## src/rtl/spi_slave.sv

```systemverilog
// spi_slave: SPI mode-0 responder with a one-entry TX holding register.
// Ports: clk, rst (async active-low); sclk/mosi/ss_n (async SPI inputs);
//   miso (registered); tx_data/tx_valid/tx_ready (TX handshake);
//   rx_data/rx_valid (RX byte + strobe); busy; frame_err (abort pulse).
// Build option: SPI_SLAVE_MSB_FIRST_EN selects MSB-first bit order.
module spi_slave #(
    parameter int DATA_WIDTH  = 8,
    parameter int SYNC_STAGES = 2
) (
    input  logic                  clk,
    input  logic                  rst,
    input  logic                  sclk,
    input  logic                  mosi,
    input  logic                  ss_n,
    output logic                  miso,
    input  logic [DATA_WIDTH-1:0] tx_data,
    input  logic                  tx_valid,
    output logic                  tx_ready,
    output logic [DATA_WIDTH-1:0] rx_data,
    output logic                  rx_valid,
    output logic                  busy,
    output logic                  frame_err
);

    localparam int CW = (DATA_WIDTH > 1) ? $clog2(DATA_WIDTH) : 1;
    localparam logic [CW-1:0] LAST = CW'(DATA_WIDTH - 1);

    typedef enum logic {
        IDLE,
        ACTIVE
    } state_t;

    state_t state, state_nx;

    logic [SYNC_STAGES-1:0] sclk_q, mosi_q, ss_q;
    logic sclk_d, ss_d;
    logic sclk_s, mosi_s, ss_s;

    logic [DATA_WIDTH-1:0] hold_data;
    logic                  hold_full;
    logic [DATA_WIDTH-1:0] tx_sr, rx_sr, rx_nx, load_byte;
    logic [CW-1:0]         cnt;
    logic                  reload_pending;

    logic ss_fall, ss_rise, sclk_rise, sclk_fall;
    logic ev_start, ev_stop, ev_rise, ev_fall;
    logic consume, handshake;

    // ss_n chain resets high so release never fakes a falling edge
    always_ff @(posedge clk or negedge rst) begin
        if (!rst) begin
            sclk_q <= '0;
            mosi_q <= '0;
            ss_q   <= '1;
            sclk_d <= 1'b0;
            ss_d   <= 1'b1;
        end else begin
            sclk_q <= {sclk_q[SYNC_STAGES-2:0], sclk};
            mosi_q <= {mosi_q[SYNC_STAGES-2:0], mosi};
            ss_q   <= {ss_q[SYNC_STAGES-2:0], ss_n};
            sclk_d <= sclk_s;
            ss_d   <= ss_s;
        end
    end

    assign sclk_s    = sclk_q[SYNC_STAGES-1];
    assign mosi_s    = mosi_q[SYNC_STAGES-1];
    assign ss_s      = ss_q[SYNC_STAGES-1];
    assign ss_fall   = ss_d & ~ss_s;
    assign ss_rise   = ~ss_d & ss_s;
    assign sclk_rise = ~sclk_d & sclk_s;
    assign sclk_fall = sclk_d & ~sclk_s;

    // state register
    always_ff @(posedge clk or negedge rst) begin
        if (!rst) state <= IDLE;
        else      state <= state_nx;
    end

    // next-state logic
    always_comb begin
        state_nx = state;
        unique case (state)
            IDLE:    if (ss_fall) state_nx = ACTIVE;
            ACTIVE:  if (ss_rise) state_nx = IDLE;
            default: state_nx = IDLE;
        endcase
    end

    // output / event decode; ss_n edges mask any same-cycle SCLK edge
    always_comb begin
        busy     = (state == ACTIVE);
        ev_start = (state == IDLE) && ss_fall;
        ev_stop  = (state == ACTIVE) && ss_rise;
        ev_rise  = (state == ACTIVE) && !ss_rise && sclk_rise;
        ev_fall  = (state == ACTIVE) && !ss_rise && sclk_fall;
        consume  = ev_start || (ev_fall && reload_pending);
    end

    assign tx_ready  = ~hold_full;
    assign handshake = tx_valid & ~hold_full;
    assign load_byte = hold_full ? hold_data : '0;

`ifdef SPI_SLAVE_MSB_FIRST_EN
    assign rx_nx = {rx_sr[DATA_WIDTH-2:0], mosi_s};
`else
    assign rx_nx = {mosi_s, rx_sr[DATA_WIDTH-1:1]};
`endif

    // handshake only happens while empty, so a same-cycle consume
    // sends 0x00 and the new byte lands in the register
    always_ff @(posedge clk or negedge rst) begin
        if (!rst) begin
            hold_full <= 1'b0;
            hold_data <= '0;
        end else if (handshake) begin
            hold_full <= 1'b1;
            hold_data <= tx_data;
        end else if (consume) begin
            hold_full <= 1'b0;
        end
    end

    always_ff @(posedge clk or negedge rst) begin
        if (!rst) begin
            tx_sr          <= '0;
            rx_sr          <= '0;
            rx_data        <= '0;
            rx_valid       <= 1'b0;
            frame_err      <= 1'b0;
            cnt            <= '0;
            reload_pending <= 1'b0;
            miso           <= 1'b0;
        end else begin
            rx_valid  <= 1'b0;
            frame_err <= 1'b0;
            if (ev_stop) begin
                frame_err      <= (cnt != '0);
                cnt            <= '0;
                reload_pending <= 1'b0;
                rx_sr          <= '0;
                miso           <= 1'b0;
            end else if (ev_start) begin
                tx_sr <= load_byte;
                cnt   <= '0;
`ifdef SPI_SLAVE_MSB_FIRST_EN
                miso  <= load_byte[DATA_WIDTH-1];
`else
                miso  <= load_byte[0];
`endif
            end else if (ev_rise) begin
                rx_sr <= rx_nx;
                if (cnt == LAST) begin
                    rx_data        <= rx_nx;
                    rx_valid       <= 1'b1;
                    cnt            <= '0;
                    reload_pending <= 1'b1;
                end else begin
                    cnt <= cnt + 1'b1;
                end
            end else if (ev_fall) begin
                if (reload_pending) begin
                    tx_sr          <= load_byte;
                    reload_pending <= 1'b0;
`ifdef SPI_SLAVE_MSB_FIRST_EN
                    miso <= load_byte[DATA_WIDTH-1];
`else
                    miso <= load_byte[0];
`endif
                end else begin
`ifdef SPI_SLAVE_MSB_FIRST_EN
                    tx_sr <= {tx_sr[DATA_WIDTH-2:0], 1'b0};
                    miso  <= tx_sr[DATA_WIDTH-2];
`else
                    tx_sr <= {1'b0, tx_sr[DATA_WIDTH-1:1]};
                    miso  <= tx_sr[1];
`endif
                end
            end
        end
    end

endmodule

```

## config.mk

```make
export PLATFORM = asap7
export DESIGN_NAME = spi_slave
export DESIGN_NICKNAME = d
export VERILOG_FILES = /design/src/rtl/spi_slave.sv
export SDC_FILE = /design/constraint.sdc
export NUM_CORES = 1
export LEC_CHECK = 0
export BUFFER_PORTS_ARGS = -buffer_cell BUFx4_ASAP7_75t_R
export CAP_MARGIN = 20
export CORE_UTILIZATION = 35
export CORNER = BC
export DETAILED_ROUTE_END_ITERATION = 10
export PLACE_DENSITY = 0.6
export RECOVER_POWER = 25
export SLEW_MARGIN = 20
export SYNTH_ARGS = -nofsm -noshare
export SYNTH_HDL_FRONTEND = slang
export SYNTH_SLANG_ARGS = --single-unit
```

## constraint.sdc

```tcl
# times in ps, capacitances in fF
create_clock -name clk -period 250 [get_ports clk]
set_clock_uncertainty 15 [all_clocks]
set_input_delay 12.5 -clock clk [delete_from_list [all_inputs] [get_ports clk]]
set_output_delay 12.5 -clock clk [all_outputs]
set_load 1 [all_outputs]
```

Word-level counts from Yosys, hierarchy flattened. Cells that the tools add are included. W data, S select, Z words.

Register bits: 49. Logic and storage cells: 87.

$add $sub $neg: 1. Eq/ne operators: 5. Multiplexer cells: 32. Bitwise gates (word level): 13. Reduce and logical (&&, ||, !) cells: 20.

Operator list (count): $mux W8 (8); $mux W1 (19); $mux W3 (4); $reduce_bool A3 Y1 (4); $not A1 Y1 (8); $logic_and A1 B1 Y1 (6); $reduce_and A3 Y1 (2); $reduce_bool A2 Y1 (3); $and A1 B1 Y1 (5); $reduce_and A2 Y1 (2); $reduce_and A4 Y1 (1); $add A3 B1 Y3 const B (1); $eq A3 B3 Y1 const B (1); $ne A3 B2 Y1 const B (1); $ne A3 B3 Y1 const B (1); $ne A2 B1 Y1 const B (1); $ne A2 B2 Y1 const B (1); $pmux W1 S2 (1); $logic_not A1 Y1 (1); $logic_or A1 B1 Y1 (1).

Logic depth before layout (Yosys ltp). Gate-level depths: netlist (run 1).

Depth in word-level cells: 9. Gate-level depth with buffers: 7. Depth with buffers taken out: 5.

Least setup slack after synthesis (run 1). OpenSTA, ideal clock, no wires.

Kind: register to register. Start: register ss_d. End: register reload_pending. Data arrival time: 169.6 ps. Data required time: 220.4 ps. Slack: 50.7 ps. Stages on the path, launching flop included: 7. Path through: DFFASRHQNx1 -> AO21x1 -> BUFx6f -> OR5x1 -> BUFx6f -> INVx8 -> OA21x2.

Longest elaborated chain between the ends: 8. Elaborated cells on any way between the ends: 16. Those cells by class: 2 x eq/ne; 3 x mux; 3 x bitwise; 8 x reduce/logical.

Ends and longest elaborated chain: start, declared (RTL line 36) `logic sclk_d, ss_d;`; start signal, assigned (RTL line 62) `ss_d <= ss_s;`; $not A1 Y1 (RTL line 70) `assign ss_rise = ~ss_d & ss_s;`; $and A1 B1 Y1 (RTL line 70); $logic_not A1 Y1 (RTL line 95, 96); $logic_and A1 B1 Y1 (RTL line 95, 96); $logic_and A1 B1 Y1 (RTL line 95) `ev_rise = (state == ACTIVE) && !ss_rise && sclk_rise;`; $mux W1 (RTL line 151) `end else if (ev_rise) begin`; $mux W1 (RTL line 143) `end else if (ev_start) begin`; $mux W1 (RTL line 137) `if (ev_stop) begin`; end signal, assigned (RTL line 140) `reload_pending <= 1'b0;`; end signal, assigned (RTL line 157) `reload_pending <= 1'b1;`; end signal, assigned (RTL line 164) `reload_pending <= 1'b0;`; end, declared (RTL line 43) `logic reload_pending;`.

Several ways; a longest one is shown, not always the timed one. The select of a mux whose other input is x is not followed. A chain may end at the register's enable or synchronous reset.

Worst setup path in the final report (run 1).
Start: register ss_d. End: register rx_data[4].

Longest elaborated chain between the ends: 6. Elaborated cells on any way between the ends: 11. Those cells by class: 5 x bitwise; 6 x reduce/logical.

Ends and longest elaborated chain: $not A1 Y1 (RTL line 70); $and A1 B1 Y1 (RTL line 70); $logic_not A1 Y1 (RTL line 95); $logic_and A1 B1 Y1 (2 in series) (RTL line 95); $reduce_and A4 Y1 (no source line) *; end signal, assigned (RTL line 154) `rx_data <= rx_nx;`; end, declared (RTL line 19) `output logic [DATA_WIDTH-1:0] rx_data,`.

Mark *: on every way between the ends. The rest lies on a longest branch, timed or not.

==> impl_metrics.tcl, run 1 <==
set metrics [dict create \
    drive_gt1_frac 0.392 \
    synthCells 172 \
    p_total_mw 0.720 \
    power_frac_comb 0.281 \
    grt_max_degree 48 \
    dieArea_um2 126 \
    nNetsFinal 299 \
    synth-compound-area-share 0.188 \
    rows 33 \
    clock_latency_ps 43 \
    peakVddDrop_mv 4.28 \
    period_needed_ps 218 \
    rr_startpoint "ss_d" \
    critical_path_arrival_ps 233 \
    worstSetupEndpointType "flip-flop" \
    n_antenna_cell 0 \
    p_leak_nw 18.1 \
    cts_tree "built" \
    ys_seq_area_frac 0.600 \
    cp-start-kind "flip-flop" \
    yosysWarnings 1 \
    drc 0 \
    netlist-cell-type-count 29 \
    synth_xor_area_frac 0.00540 \
    grtUsageTotal 0.0487 \
    drtIter0Drc 61 \
    critical_path.startpoint "ss_d" \
    grt_overflow 0 \
    via_count 1935 \
    dpl_cell_area_um2 35.8 \
    synth_comb_area_leader "compound AO/OA/AOI/OAI gates" \
    clockPowerShare 0.224 \
    synth_seq_cells 47 \
    clock_sinks 47 \
    sequentialPowerShare 0.495 \
    gp_congestion 0.504 \
    netSwitchingFraction 0.329 \
    violations "hold timing" \
    wl_m4_um 30 \
    dpl.hpwl_um 310 \
    drv_slew 0 \
    hold_path.class "input port to async pin" \
    synth_adder_area_share 0 \
    netlist_area_um2 29.7 \
    synth_area_per_cell_um2 0.173 \
    wl_per_cell_um 1.32 \
    path_clk_slew_ps 35 \
    drt_first_pass_iters 2 \
    cts-resized-gates 0 \
    m2_length_um 199 \
    clockBufferDepth 2 \
    worst_slew_pin_slew_ps 169 \
    dr_wl_m3_um 215 \
    synth_commonest_cells "47 x DFFASRHQNx1, 17 x INVx1, 14 x AOI21x1, 14 x NAND2x1" \
    cts_max_level 2 \
    rr_worst_depth 4 \
    viasPerCell 5.50 \
    synthFlopType "DFFASRHQNx1" \
    crit_required_ps 264 \
    p_int_mw 0.483 \
    rsz0062_at_grt "false" \
    synth_simple_gate_area_frac 0.149 \
    cp_max_fo 10 \
    grt_pass1_vias 1754 \
    clock-root-buffer "BUFx2" \
    status "finished with violations" \
    critPathKind "flip-flop to flip-flop" \
    power_density_nw_per_um2 18300 \
    maxCapViolCount 0 \
    cts_inserted_buffers 5 \
    fmax_mhz 4580 \
    fin_crit_sh 0.874 \
    die_y_um 11.2 \
    design_area_um2 39.4 \
    hold_violations 1 \
    drt_wl_total_um 464 \
    slew_headroom 0.472 \
    port_buffers 26 \
    detail-route-antenna-nets 0 \
    setup-violations-final 0 \
    setup_tns_ps 0 \
    start_util 0.363 \
    die_w_um 11.2 \
    synth_top_area_frac 0.600 \
    core_area_um2 81.8 \
    synth_most_common_cell "DFFASRHQNx1" \
    power_switching_mw 0.237 \
    whs_ps -0.471 \
    yosys-top-cells-area "DFFASRHQNx1 60%, AOI21x1 5.5%, NAND2x1 4.1%" \
    ys_async_sr_fraction 1.00 \
    ios 27 \
    syn_to_final_growth_pct 32.7 \
    grt_pass1_wl_um 792 \
    synth_top_area_cell "DFFASRHQNx1" \
]
[worst max-delay path: stages, from the launching register on]
cell and delay [ps]:
DFFASRHQNx1 62, AO21x1 25, OR5x1 64, AND2x2 28
AOI21x1 9
[cells by family after synthesis]
kind of cell / after synthesis
buffers and inverters: 26
xor gates and xnor gates: 1
other: 1
DFF: 47
and+or+nand+nor: 49
AOI/OAI and AO/OA: 48
[placed cells by master (no fill, tap or decap), types with 2 or more instances in the layout]
master	count
AO21x1	3
OA21x2	11
INVx5	3
BUFx4	26
OR3x1	12
NAND2x1	14
INVx1	17
AOI211x1	2
TIEHIx1	47
OAI21x1	10
AND2x2	12
DFFASRHQNx1	47
AND3x1	4
BUFx2	44
AOI21x1	14
OA211x2	6
[power groups by stage]
stage / combinational (mW) / sequential [mW] / clock [mW]
floorplan: 0.145 / 0.349 / 0
global route: 0.213 / 0.360 / 0.172
finish: 0.202 / 0.356 / 0.161
CTS: 0.202 / 0.356 / 0.164
global placement: 0.163 / 0.363 / 0
detailed placement: 0.165 / 0.363 / 0
[sequential cells by signal, summed over array words and instances (netlist names)]
name / count
hold_full: 1
rx_data: 8
rx_sr: 7
busy: 1
mosi_q: 2
frame_err: 1
sclk_d: 1
ss_q: 2
miso: 1
rx_valid: 1
hold_data: 8
reload_pending: 1
tx_sr: 7
cnt: 3
sclk_q: 2
ss_d: 1
[layer usage]
layer  global-route usage  part of all wire  vias to the layer above
M6                      0                 0                        0
M4                 0.0187             0.065                       21
M5                 0.0168             0.039                        0
M7                      0                 0                        -
M2                  0.116              0.43                     1091
M3                 0.0893              0.46                       73
M1                      -                 -                      750
[stage by stage]
stage / utilization / hold slack [ps] / cells / setup slack, ps
final: 0.482 / -0.471 / 352 / 31.6
after global routing: 0.482 / 0.942 / 352 / 24.6
after CTS: 0.482 / 1.80 / 352 / 31.0
after detailed placement: 0.437 / 3.78 / 305 / 37.8
after global placement: 0.437 / 3.72 / 305 / 40.4
after floorplan: - / -28.3 / 218 / 50.7
[worst paths after layout]
check | to | slack, ps
min | hold_data[5] | -0.5
max | rx_data[4] | 32
max in group asynchronous | ss_d | 149
min reg2reg | sclk_d | 14
max reg2reg | rx_data[4] | 32
min in group clk | sclk_q[0] | 3
[cell type report]
cell class | count | area, um2
Sequential cell | 47 | 17.8
Clock buffer | 6 | 0.598
Multi-Input combinational cell | 98 | 10.2
Fill cell | 422 | 42.4
Inverter | 20 | 1.05
Timing Repair Buffer | 66 | 5.58
Clock inverter | 2 | 0.204
Tap cell | 66 | 1.92
Tie cell | 47 | 2.06
[what timing repair did]
item	CTS	global route
setup buffers	0	0
hold buffers	39	0
hold endpoints to repair	59	0
Power figures use the tool's default switching activity.
==> run 2, diff against run 1 <==
Settings changed: CORE_UTILIZATION 35 to 55, HOLD_SLACK_MARGIN from default to 2.0, PLACE_DENSITY 0.6 to 0.83.
==> run 2 against run 1 <==
Effect of this change:
- critical path depth did not move
- global-route usage rose by 2.8 points
- routed wire length rose by 9.3%
- highest routed layer unchanged
- largest power group unchanged
- the flow now finishes without violations
- critical endpoint is now rx_data[7]
- utilization rose by 27 points
==> impl_metrics.tcl, run 2 (synthesized netlist as in run 1, its figures left out) <==
set metrics [dict create \
    status "finished clean" \
    crit_required_ps 261 \
    gp_congestion 0.512 \
    die_w_um 9.35 \
    dieArea_um2 87.3 \
    whs_ps 6.91 \
    drc 0 \
    viasPerCell 5.89 \
    worst_slew_pin_slew_ps 149 \
    dpl.hpwl_um 318 \
    die_y_um 9.35 \
    clockBufferDepth 2 \
    period_needed_ps 217 \
    cts_tree "built" \
    n_antenna_cell 0 \
    path_clk_slew_ps 27 \
    cp-start-kind "flip-flop" \
    ios 27 \
    clock_latency_ps 40 \
    rows 26 \
    core_area_um2 51.2 \
    clock_sinks 47 \
    worstSetupEndpointType "flip-flop" \
    power_density_nw_per_um2 17600 \
    drive_gt1_frac 0.387 \
    critical_path_arrival_ps 227 \
    rsz0062_at_grt "false" \
    start_util 0.580 \
    maxCapViolCount 0 \
    detail-route-antenna-nets 0 \
    postCtsSetupBuffers 0 \
    critPathKind "flip-flop to flip-flop" \
    reg.largest.list "hold_data (8), rx_data (8)" \
    setup-violations-final 0 \
    hold_violations 0 \
    final_cell_mix "47 x DFFASRHQNx1, 47 x TIEHIx1, 45 x BUFx2" \
    nFillCells 250 \
    clock-root-buffer "BUFx2" \
    cts-resized-gates 0 \
    port_buffers 26 \
    cts_inserted_buffers 5 \
    fin_crit_sh 0.868 \
    grt_max_degree 48 \
    setup_tns_ps 0 \
    drt_wl_total_um 507 \
    syn_to_final_growth_pct 30.1 \
    peakVddDrop_mv 3.70 \
    cts_max_level 2 \
    nNetsFinal 299 \
    grt_overflow 0 \
    drv_slew 0 \
    p_leak_nw 17.7 \
    grt_pass1_vias 1891 \
    fmax_mhz 4610 \
    grtUsageTotal 0.0762 \
    hold_path.class "input port to flip-flop" \
    drtIter0Drc 40 \
    wl_per_cell_um 1.51 \
    grt_pass1_wl_um 848 \
    via_count 1978 \
    drt_first_pass_iters 2 \
    cp_max_fo 10 \
    slew_headroom 0.535 \
]
run 2: metrics by stage:
stage / instances / cell area, um2 / total power [mW] / util / setup slack [ps]
final: 336 / 38.6 / 0.679 / 0.755 / 33.1
after CTS: 336 / 38.6 / 0.672 / 0.755 / 34.5
after global placement: 291 / 35.3 / 0.526 / 0.691 / 39.1
after detailed placement: 291 / 35.3 / 0.528 / 0.691 / 38.2
after global routing: 336 / 38.6 / 0.699 / 0.755 / 27.0
after floorplan: 218 / 31.7 / 0.494 / - / 50.7
run 2: area by class of cell:
cell class | instances | area (um2) | area share
clock buffer | 6 | 0.437 | 0.0113
inverter | 20 | 1.05 | 0.0272
multi-input combinational | 98 | 10.2 | 0.263
sequential | 47 | 17.8 | 0.461
tap | 52 | 1.52 | 0.0393
tie | 47 | 2.06 | 0.0532
timing repair buffer | 66 | 5.58 | 0.145
run 2: power by group:
group	internal [mW]	switching (mW)	leakage (nW)
logic	0.120	0.0872	12.2
registers	0.301	0.0575	5.29
clock network	0.0324	0.0812	0.261
run 2: worst paths after layout:
check	depth (start not counted)	start	slack (ps)	endpoint
max	4	ss_d	33	rx_data[7]
min	5	sclk	7	sclk_q[0]
max reg2reg	4	ss_d	33	rx_data[7]
min reg2reg	1	mosi_q[0]	17	mosi_q[1]
max in group asynchronous	3	rst	153	ss_q[1]
min in group asynchronous	3	rst	10	hold_full
run 2: critical path: stages, from the launching register on:
cell         delay [ps]
DFFASRHQNx1          61
AO21x1               25
OR5x1                64
AND2x2               28
AOI21x1               9
run 2: routing by layer:
layer / wire length, um / track usage
M2: 172 / 0.161
M3: 273 / 0.159
M4: 44 / 0.0277
M5: 17 / 0.0259
M6: 0 / 0
M7: 0 / 0
run 2: repair_timing:
item,in CTS,in global routing
hold endpoints to repair,59,0
hold buffers,39,0
endpoints found under the setup margin,0,0
==> run 3, diff against run 2 <==
Settings changed: CORE_MARGIN from default to 1.5.
==> run 3 against run 2 <==
Effect of this change:
- non-clock buffer count up 1
- flip-flop and latch count unchanged
- die area rose by 23%
- sequential share of layout area is 0.19 points lower
- largest cell class unchanged
==> impl_metrics.tcl, run 3 (synthesized netlist as in run 1, its figures left out) <==
set metrics [dict create \
    final_cell_mix "47 x DFFASRHQNx1, 47 x TIEHIx1, 45 x BUFx2" \
    port_buffers 26 \
    drv_slew 0 \
    drive_gt1_frac 0.392 \
    cp_slowest_cell "OR5x1" \
    n_antenna_cell 0 \
    worstSetupEndpointType "flip-flop" \
    peakVddDrop_mv 4.96 \
    period_needed_ps 217 \
    cts-resized-gates 0 \
    slew_headroom 0.533 \
    rows 26 \
    dieArea_um2 107 \
    clock_sinks 47 \
    crit_chain "AO21x1 > OR5x1 > INVx8 > OA21x2" \
    wl_per_cell_um 1.49 \
    drc 0 \
    clock-root-buffer "BUFx2" \
    wl_m4_um 41 \
    grtUsageTotal 0.0616 \
    gp_congestion 0.511 \
    detail-route-antenna-nets 0 \
    grt_pass1_wl_um 866 \
    path_clk_slew_ps 29 \
    ios 27 \
    maxCapViolCount 0 \
    dpl_cell_area_um2 35.4 \
    critPathKind "flip-flop to flip-flop" \
    clockBufferDepth 2 \
    setup_tns_ps 0 \
    p_total_mw 0.688 \
    critPathMaxStageDelay_ps 63 \
    cp_max_fo 10 \
    cts_inserted_buffers 5 \
    grt_overflow 0 \
    design_area_um2 38.8 \
    postLayoutCoreUtil 0.758 \
    setup-violations-final 0 \
    rsz0062_at_grt "false" \
    drt_wl_total_um 502 \
    fin_crit_sh 0.869 \
    p_leak_nw 17.9 \
    dr_wl_m3_um 253 \
    viasPerCell 5.74 \
    cts_tree "built" \
    crit_required_ps 263 \
    drtIter0Drc 84 \
    die_w_um 10.3 \
    clock_latency_ps 40 \
    worst_slew_pin_slew_ps 149 \
    drt_first_pass_iters 3 \
    status "finished clean" \
    grt_pass1_vias 1900 \
    m2_length_um 189 \
    syn_to_final_growth_pct 30.6 \
    nNetsFinal 300 \
    fmax_mhz 4600 \
    hold_violations 0 \
    via_count 1939 \
    core_area_um2 51.2 \
    hold_path.class "input port to flip-flop" \
    die_y_um 10.3 \
    dpl.hpwl_um 327 \
    critical_path_arrival_ps 230 \
    cts_max_level 2 \
    cp-start-kind "flip-flop" \
    grt_max_degree 48 \
    start_util 0.580 \
    power_density_nw_per_um2 17700 \
    reg.largest.list "hold_data (8), rx_data (8)" \
]
[run 3: routing by layer]
metal  part of all wire  vias to the layer above  GRT usage
M5                0.034                        0     0.0203
M6                    0                        0          0
M7                    0                        -          0
M3                 0.50                      114      0.122
M1                    -                      751          -
M2                 0.38                     1055      0.138
M4                0.082                       19     0.0214
[run 3: stage by stage]
step / std cells / hold slack, ps / worst slack, ps
after floorplan: 218 / -28.3 / 50.7
after global placement: 292 / 3.77 / 40.6
after detailed placement: 292 / 3.79 / 38.0
after CTS: 338 / 5.30 / 34.0
after global routing: 338 / 4.99 / 27.7
final: 338 / 6.47 / 32.8
[run 3: area by class of cell]
cell class / count / area, um2
repair buffers: 67 / 5.67
clock buffers: 6 / 0.437
clock inverters: 1 / 0.0729
tie cells: 47 / 2.06
flip-flops and latches: 47 / 17.8
multi-input cells: 98 / 10.2
inverters: 20 / 1.05
well taps: 52 / 1.52
fillers: 249 / 12.4
[run 3: what timing repair did]
item                      4_1_cts  5_1_grt
hold buffers                   39        0
hold endpoints to repair       59        0
setup buffers                   0        0
[run 3: path summary, 6_finish.rpt]
kind / endpoint / cells past startpoint / start / slack [ps]
worst max-delay path: reload_pending / 4 / ss_d / 33
worst min-delay path: mosi_q[0] / 5 / mosi / 6
worst max register to register: reload_pending / 4 / ss_d / 33
worst min register to register: sclk_q[1] / 1 / sclk_q[0] / 16
max in group asynchronous: ss_q[0] / 3 / rst / 150
min in group asynchronous: hold_data[2] / 3 / rst / 10
[run 3: power breakdown]
part / internal (mW) / total (mW) / switching (mW)
sequential: 0.301 / 0.351 / 0.0506
clock: 0.0346 / 0.119 / 0.0841
combinational: 0.123 / 0.218 / 0.0947
[run 3: worst max-delay path, delay by kind of cell (launching register included)]
kind	cells	cell delay, ps
AND/OR/NAND/NOR	1	63
flip-flops	1	61
AO/OA/AOI/OAI	2	44
buffers and inverters	1	19
